File: src/rtl/byte_pingpong_feeder.sv
// Two-bank ping-pong byte buffer feeding byte_selector.
// Bytes land in banks 0,1,0,1,... and are consumed in the same order.
// select always points at the oldest unconsumed bank.
module byte_pingpong_feeder #(
    parameter int WIDTH = 8,
    parameter int CNT_W = 16
) (
    input  logic             i_clk,
    input  logic             i_rst,
    input  logic [WIDTH-1:0] i_in_data,
    input  logic             i_in_valid,
    output logic             o_in_ready,
    output logic [WIDTH-1:0] o_buf0,
    output logic [WIDTH-1:0] o_buf1,
    output logic             o_select,
    output logic             o_out_valid,
    input  logic             i_out_ready,
    output logic [1:0]       o_occupancy,
    output logic [CNT_W-1:0] o_xfer_count
);

    logic [WIDTH-1:0] r_bank0;
    logic [WIDTH-1:0] r_bank1;
    logic             r_wp;
    logic             r_rp;
    logic [1:0]       r_full;
    logic [CNT_W-1:0] r_xfer_count;

    logic             w_wr;
    logic             w_rd;
    logic [1:0]       w_full_next;

    // Handshake qualifiers and status outputs, decoded from registered state only
    // so there is no combinational path between the two handshakes.
    always_comb begin
        o_in_ready  = !i_rst && !r_full[r_wp];
        o_out_valid = r_full[r_rp];
        o_occupancy = {1'b0, r_full[0]} + {1'b0, r_full[1]};
        w_wr        = i_in_valid && o_in_ready;
        w_rd        = o_out_valid && i_out_ready;
    end

    // Next full flags. When wp == rp only one of write/read can be legal,
    // so the two updates never touch the same bit in one cycle.
    always_comb begin
        w_full_next = r_full;
        if (w_wr) w_full_next[r_wp] = 1'b1;
        if (w_rd) w_full_next[r_rp] = 1'b0;
    end

    // Bank storage, pointers, full flags and consumed-byte counter.
    always_ff @(posedge i_clk) begin
        if (i_rst) begin
            r_bank0      <= '0;
            r_bank1      <= '0;
            r_wp         <= 1'b0;
            r_rp         <= 1'b0;
            r_full       <= 2'b00;
            r_xfer_count <= '0;
        end else begin
            r_full <= w_full_next;
            if (w_wr) begin
                if (r_wp) r_bank1 <= i_in_data;
                else      r_bank0 <= i_in_data;
                r_wp <= ~r_wp;
            end
            if (w_rd) begin
                r_rp         <= ~r_rp;
                r_xfer_count <= r_xfer_count + 1'b1;
            end
        end
    end

    assign o_buf0       = r_bank0;
    assign o_buf1       = r_bank1;
    assign o_select     = r_rp;
    assign o_xfer_count = r_xfer_count;

endmodule

File: config.mk
export PLATFORM = ihp-sg13g2
export DESIGN_NAME = byte_pingpong_feeder
export DESIGN_NICKNAME = d
export VERILOG_FILES = /design/src/rtl/byte_pingpong_feeder.sv
export SDC_FILE = /design/constraint.sdc
export NUM_CORES = 1
export LEC_CHECK = 0
export BUFFER_PORTS_ARGS = -buffer_cell sg13g2_buf_2
export CORE_MARGIN = 20
export CORE_UTILIZATION = 25
export CTS_CLUSTER_DIAMETER = 30
export DETAILED_ROUTE_END_ITERATION = 10
export PLACE_DENSITY = 0.55
export SYNTH_ARGS = -nofsm -noshare
export SYNTH_HDL_FRONTEND = slang
export SYNTH_SLANG_ARGS = --single-unit
File: constraint.sdc
create_clock -name i_clk -period 1.5 [get_ports i_clk]
set_clock_uncertainty 0.1 [all_clocks]
set_input_delay 0 -clock i_clk [delete_from_list [all_inputs] [get_ports i_clk]]
set_output_delay 0 -clock i_clk [all_outputs]
set_load 0.01 [all_outputs]
==> impl_metrics.toml, run 1 <==
[run_status]
status = "finished, final reports clean"

[place]
port_buffers = 48
place.gp.congestion = 0.550
dp_hpwl_um = 4900

[grt]
grt_use_total = 0.0395
grt_max_degree = 9
grt_pass1_wl_um = 9940
grt_pass1_vias = 1542
grt_overflow = 0
antenna_found_initial = 0

[timing]
max_slew_margin = 0.883
fin_crit_sh = 0.953
drv_fanout = 0
rsz0062_at_grt = "no"
fin_tns_setup_ns = 0
final_max_slew_viol_count = 0
finalHoldViolCount = 0
worst_pin_slew_ns = 0.292
max_freq_mhz = 700
fin_crit_ns = 1.43
setup-violations-final = 0

[power]
total_power_mw = 1.91
cellPowerDensity_mw_per_mm2 = 457
p_leak_nw = 492
ir_drop_mv = 6.27

[worst_setup_path]
regToRegSetupSlack_ns = 0.07
required_ns = 1.52
cp_top_family = "buffers and inverters"
reg2reg_from = "r_full[1]$_SDFF_PP0_"
crit_chain = "buf_1, nor4_2, buf_2, nand2_1, a21oi_1, dlygate4sd3_1"
reg2reg_depth = 6
critPathCapture = "o_buf1[4]$_SDFFE_PP0P_"
crit_path_start = "r_full[1]$_SDFF_PP0_"
crit_arrival_ns = 1.45
path_max_fanout = 8
worstSetupPathType = "reg2reg"
critical-path-slowest-cell = "dlygate4sd3_1"
path_depth = 6
r2r_end = "o_buf1[4]$_SDFFE_PP0P_"
startpoint_type = "register"
endpoint_kind = "register"
critPathMaxStageDelay_ns = 0.37
crit_buf_inv = 3

[logic_synthesis]
synth_cell_type_count = 26
ys_ff_latch = 36
netlist_area_mm2 = 0.00315
ys_seq_area_frac = 0.560
syn_avg_cell_area_um2 = 17.6
yosysTopAreaCell = "dfrbpq_1"
synth_top_area_frac = 0.560
syn_inst = 179
synth_warnings = 1
synthTopCellsByArea = "dfrbpq_1, a21oi_1, nand2_1"

[layout]
syn_to_final_growth_pct = 33.1
n_antenna_cell = 0
layout-drive-gt1-share = 0.217
nets = 300

[floorplan]
n_tap_cell = 0
core-area_mm2 = 0.0118
start_util = 0.266
rows = 28
io_pins = 49
dieArea_mm2 = 0.0232
die_h_um = 152
fp.dieW_um = 152

[routing]
antenna_left = 0
vias_per_cell = 5.09
vias = 1476
drtIter0Drc = 69
wirelength_um = 6390
wl_per_cell_um = 22.0
dr.pass1.iters = 4
dr_wl_metal3_um = 3080
wl_metal4_um = 13
drc = 0
metal2_length_um = 3300

[job]
maxCapViolations = 0

[clocking]
cts.htree.levels = 3
clkSinkCount = 36
clockBufferDepth = 2
clk_pin_slew_worst_paths_ns = 0.04
cts_tree = "built"
clk_latency_ns = 0.23
root_buffer = "buf_4"
postCtsSetupBuffers = 0
numCtsBuffers = 9

[worst_hold_path]
hold_path.class = "in2reg"
==> cell type report <==
cell class	instances	area [um^2]
Inverter	7	38.1
Sequential cell	36	1760
Multi-Input combinational cell	125	1240
Tie cell	36	261
Timing Repair Buffer	73	729
Clock buffer	9	131
Clock inverter	4	21.8
Fill cell	788	7650
==> tightest hold or removal path, cell delays in order <==
cell and delay (ns):
dlygate4sd3_1 0.35, buf_2 0.10, a21oi_1 0.04
==> sequential cells by signal, indices dropped and copies added (netlist names) <==
signal,flops
r_wp,1
o_select,1
o_buf0,8
o_buf1,8
o_xfer_count,16
r_full,2
==> cell usage in the layout (no fill, tap or decap), drive strengths merged <==
cell type and instances:
and4 3, dfrbpq 36, nor2 12, a21oi 26
nand2b 8, inv 11, o21ai 7, and2 3
nand3 6, nor3 1, or4 2, nand4 5
dlygate4sd3 12, nand2 28, tiehi 36, xnor2 1
a21o 1, or3 5, nor4 3, mux2 3
buf 70, and3 1, nor2b 1, xor2 9
==> per-stage QoR <==
| step | setup slack (ns) | utilization | instance area [um^2] | hold slack (ns) | cells |
|---|---|---|---|---|---|
| 2_1_floorplan | 0.325 | - | 3400 | -0.0566 | 214 |
| 6_report | 0.0707 | 0.354 | 4190 | 0.189 | 290 |
| 4_1_cts | 0.0256 | 0.354 | 4190 | 0.182 | 290 |
| 5_1_grt | 0.00181 | 0.354 | 4190 | 0.175 | 290 |
| 3_5_place_dp | 0.234 | 0.324 | 3840 | 0.0670 | 265 |
| 3_3_place_gp | 0.256 | 0.324 | 3840 | 0.0648 | 265 |
==> synthesized netlist by cell type, drive strengths merged <==
library cell,number
a21o,1
a21oi,26
and2,3
and3,1
and4,3
buf,10
dfrbpq,36
inv,7
mux2,3
nand2,28
nand2b,8
nand3,6
nand4,5
nor2,12
nor2b,1
nor3,1
nor4,3
o21ai,7
or3,5
or4,2
tiehi,1
xnor2,1
xor2,9
==> what timing repair did <==
item / CTS / global route
endpoints found under the hold margin: 22 / 0
endpoints found under the setup margin: 0 / 1
hold buffers: 12 / 0
resized for setup: 0 / 1
==> kinds of logic after synthesis <==
kind of cell              synth area share
DFF                                  0.560
buffers and inverters               0.0421
other                              0.00231
and+or+nand+nor                      0.232
AOI/OAI and AO/OA                   0.0991
muxes                               0.0179
xor gates and xnor gates            0.0461
==> where the power goes <==
group	switching, mW	internal, mW	total, mW
Sequential	0.00853	1.32	1.33
Combinational	0.0632	0.0575	0.121
Clock	0.235	0.228	0.463
Total	0.307	1.61	1.91
==> per-layer routing <==
layer   share of wire  up-vias  track usage
Metal4         0.0020        3            0
Metal5        0.00094        -            0
Metal2           0.52      646       0.0924
Metal3           0.48        7       0.0680
Metal1              -      820            -
==> how the worst min path moves through the flow <==
stage / startpoint / end / slack, ns / cells after the start
2_1_floorplan: i_rst / o_in_ready / -0.06 / 1
3_3_place_gp: i_rst / o_buf0[4]$_SDFFE_PP0P_ / 0.06 / 2
3_5_place_dp: i_rst / o_buf1[6]$_SDFFE_PP0P_ / 0.07 / 2
4_1_cts: i_rst / o_buf1[6]$_SDFFE_PP0P_ / 0.18 / 3
5_1_grt: i_rst / o_buf1[6]$_SDFFE_PP0P_ / 0.18 / 3
6_report: i_rst / o_buf1[6]$_SDFFE_PP0P_ / 0.19 / 3
Note: power is estimated with default switching activity, not from simulation.
==> run 2: changes to the inputs <==
--- a/config.mk
+++ b/config.mk
@@ -11,6 +11,7 @@
 export CTS_CLUSTER_DIAMETER = 30
 export DETAILED_ROUTE_END_ITERATION = 10
 export PLACE_DENSITY = 0.55
+export REMOVE_ABC_BUFFERS = 1
 export SYNTH_ARGS = -nofsm -noshare
 export SYNTH_HDL_FRONTEND = slang
 export SYNTH_SLANG_ARGS = --single-unit
==> impl_metrics.toml, run 2 (same netlist as run 1, synthesis figures left out) <==
[run_status]
status = "finished, final reports clean"

[layout]
nets = 298
final_area_mm2 = 0.00417
syn_to_final_growth_pct = 32.6
n_antenna_cell = 0
mostFrequentLayoutCell = "buf_2"
mostFrequentLayoutCells = "buf_2, dfrbpq_1, tiehi"
final_cells = 288
layout-drive-gt1-share = 0.215
fillers = 793
largest_reg_flops = 16

[floorplan]
n_tap_cell = 0
die_h_um = 152
dieArea_mm2 = 0.0232
io_pins = 49
rows = 28
start_util = 0.266
core-area_mm2 = 0.0118
fp.dieW_um = 152

[clocking]
clockBufferDepth = 2
cts.htree.levels = 3
postCtsSetupBuffers = 0
clk_latency_ns = 0.22
clk_pin_slew_worst_paths_ns = 0.04
root_buffer = "buf_4"
clkSinkCount = 36
numCtsBuffers = 9
cts_tree = "built"

[routing]
vias = 1468
metal2_length_um = 3830
wirelength_um = 6300
wl_per_cell_um = 21.9
drtIter0Drc = 75
vias_per_cell = 5.10
antenna_left = 0
wl_metal4_um = 45
drc = 0
dr.pass1.iters = 4
dr_wl_metal3_um = 2430

[worst_setup_path]
critical-path-slowest-cell = "dlygate4sd3_1"
endpoint_kind = "register"
worstSetupPathType = "reg2reg"
required_ns = 1.50
crit_chain = "buf_1, nor4_2, nand2_1, dlygate4sd3_1, a21oi_1"
crit_arrival_ns = 1.35
startpoint_type = "register"
path_max_fanout = 7
critPathMaxStageDelay_ns = 0.40

[worst_hold_path]
hold_path.class = "reg2reg"

[timing]
setup-violations-final = 0
rsz0062_at_grt = "no"
drv_fanout = 0
max_slew_margin = 0.888
final.setup.worst_slack_ns = 0.148
fin_crit_sh = 0.901
finalHoldViolCount = 0
fin_tns_setup_ns = 0
fin_crit_ns = 1.35
worst_pin_slew_ns = 0.281
max_freq_mhz = 740
final_max_slew_viol_count = 0

[place]
placed_cells = 263
dp_hpwl_um = 4750
dp_slack_ns = 0.205
place.gp.congestion = 0.515
placedInstanceArea_mm2 = 0.00382
port_buffers = 48

[grt]
antenna_found_initial = 0
grt_use_total = 0.0403
grt_overflow = 0
grt_pass1_wl_um = 10300
grt_pass1_vias = 1568
grt_max_degree = 9

[power]
cellPowerDensity_mw_per_mm2 = 457
p_leak_nw = 492
ir_drop_mv = 4.28
total_power_mw = 1.91

[job]
maxCapViolations = 0
run 2: cell count changes in the layout (fill, tap and decap cells not counted), sizes merged:
cell  before  now
buf       70   68
run 2: metrics by stage:
| step | util | hold slack, ns |
|---|---|---|
| 2_1_floorplan | - | -0.0566 |
| 3_3_place_gp | 0.323 | 0.0795 |
| 3_5_place_dp | 0.323 | 0.0825 |
| 4_1_cts | 0.353 | 0.200 |
| 5_1_grt | 0.353 | 0.212 |
| 6_report | 0.353 | 0.197 |
run 2: where the power goes:
group	switching (mW)	internal (mW)
sequential	0.00922	1.32
combinational	0.0619	0.0562
clock	0.230	0.228
total	0.301	1.61
run 2: routing by layer:
layer	GRT usage	vias up	share of wire
Metal1	-	819	-
Metal4	0	0	0.0071
Metal3	0.0540	19	0.39
Metal5	0	-	0
Metal2	0.115	630	0.61
run 2: cell type report:
| cell class | instances | area [um^2] | area share |
|---|---|---|---|
| clock buffer | 9 | 131 | 0.0313 |
| clock inverter | 4 | 21.8 | 0.00522 |
| inverter | 7 | 38.1 | 0.00913 |
| multi-input combinational | 125 | 1240 | 0.298 |
| sequential | 36 | 1760 | 0.423 |
| tie | 36 | 261 | 0.0626 |
| timing repair buffer | 71 | 713 | 0.171 |
run 2: worst paths after layout:
kind,slack (ns),from,cells past startpoint,endpoint
max,0.15,r_full[1]$_SDFF_PP0_,5,o_buf1[5]$_SDFFE_PP0P_
min,0.20,o_buf1[5]$_SDFFE_PP0P_,2,o_buf1[5]$_SDFFE_PP0P_
max reg2reg,0.15,r_full[1]$_SDFF_PP0_,5,o_buf1[5]$_SDFFE_PP0P_
min reg2reg,0.20,o_buf1[5]$_SDFFE_PP0P_,2,o_buf1[5]$_SDFFE_PP0P_
run 2: critical path, delay by kind of cell, from the launching register on:
family / cells / cell delay [ns]
AO/OA/AOI/OAI: 1 / 0.06
buffers and inverters: 2 / 0.53
flip-flops: 1 / 0.18
AND/OR/NAND/NOR: 2 / 0.35
run 2: timing repair:
item,in CTS,in global routing
endpoints found under the hold margin,21,0
gates resized for setup,0,0
hold buffers,12,0
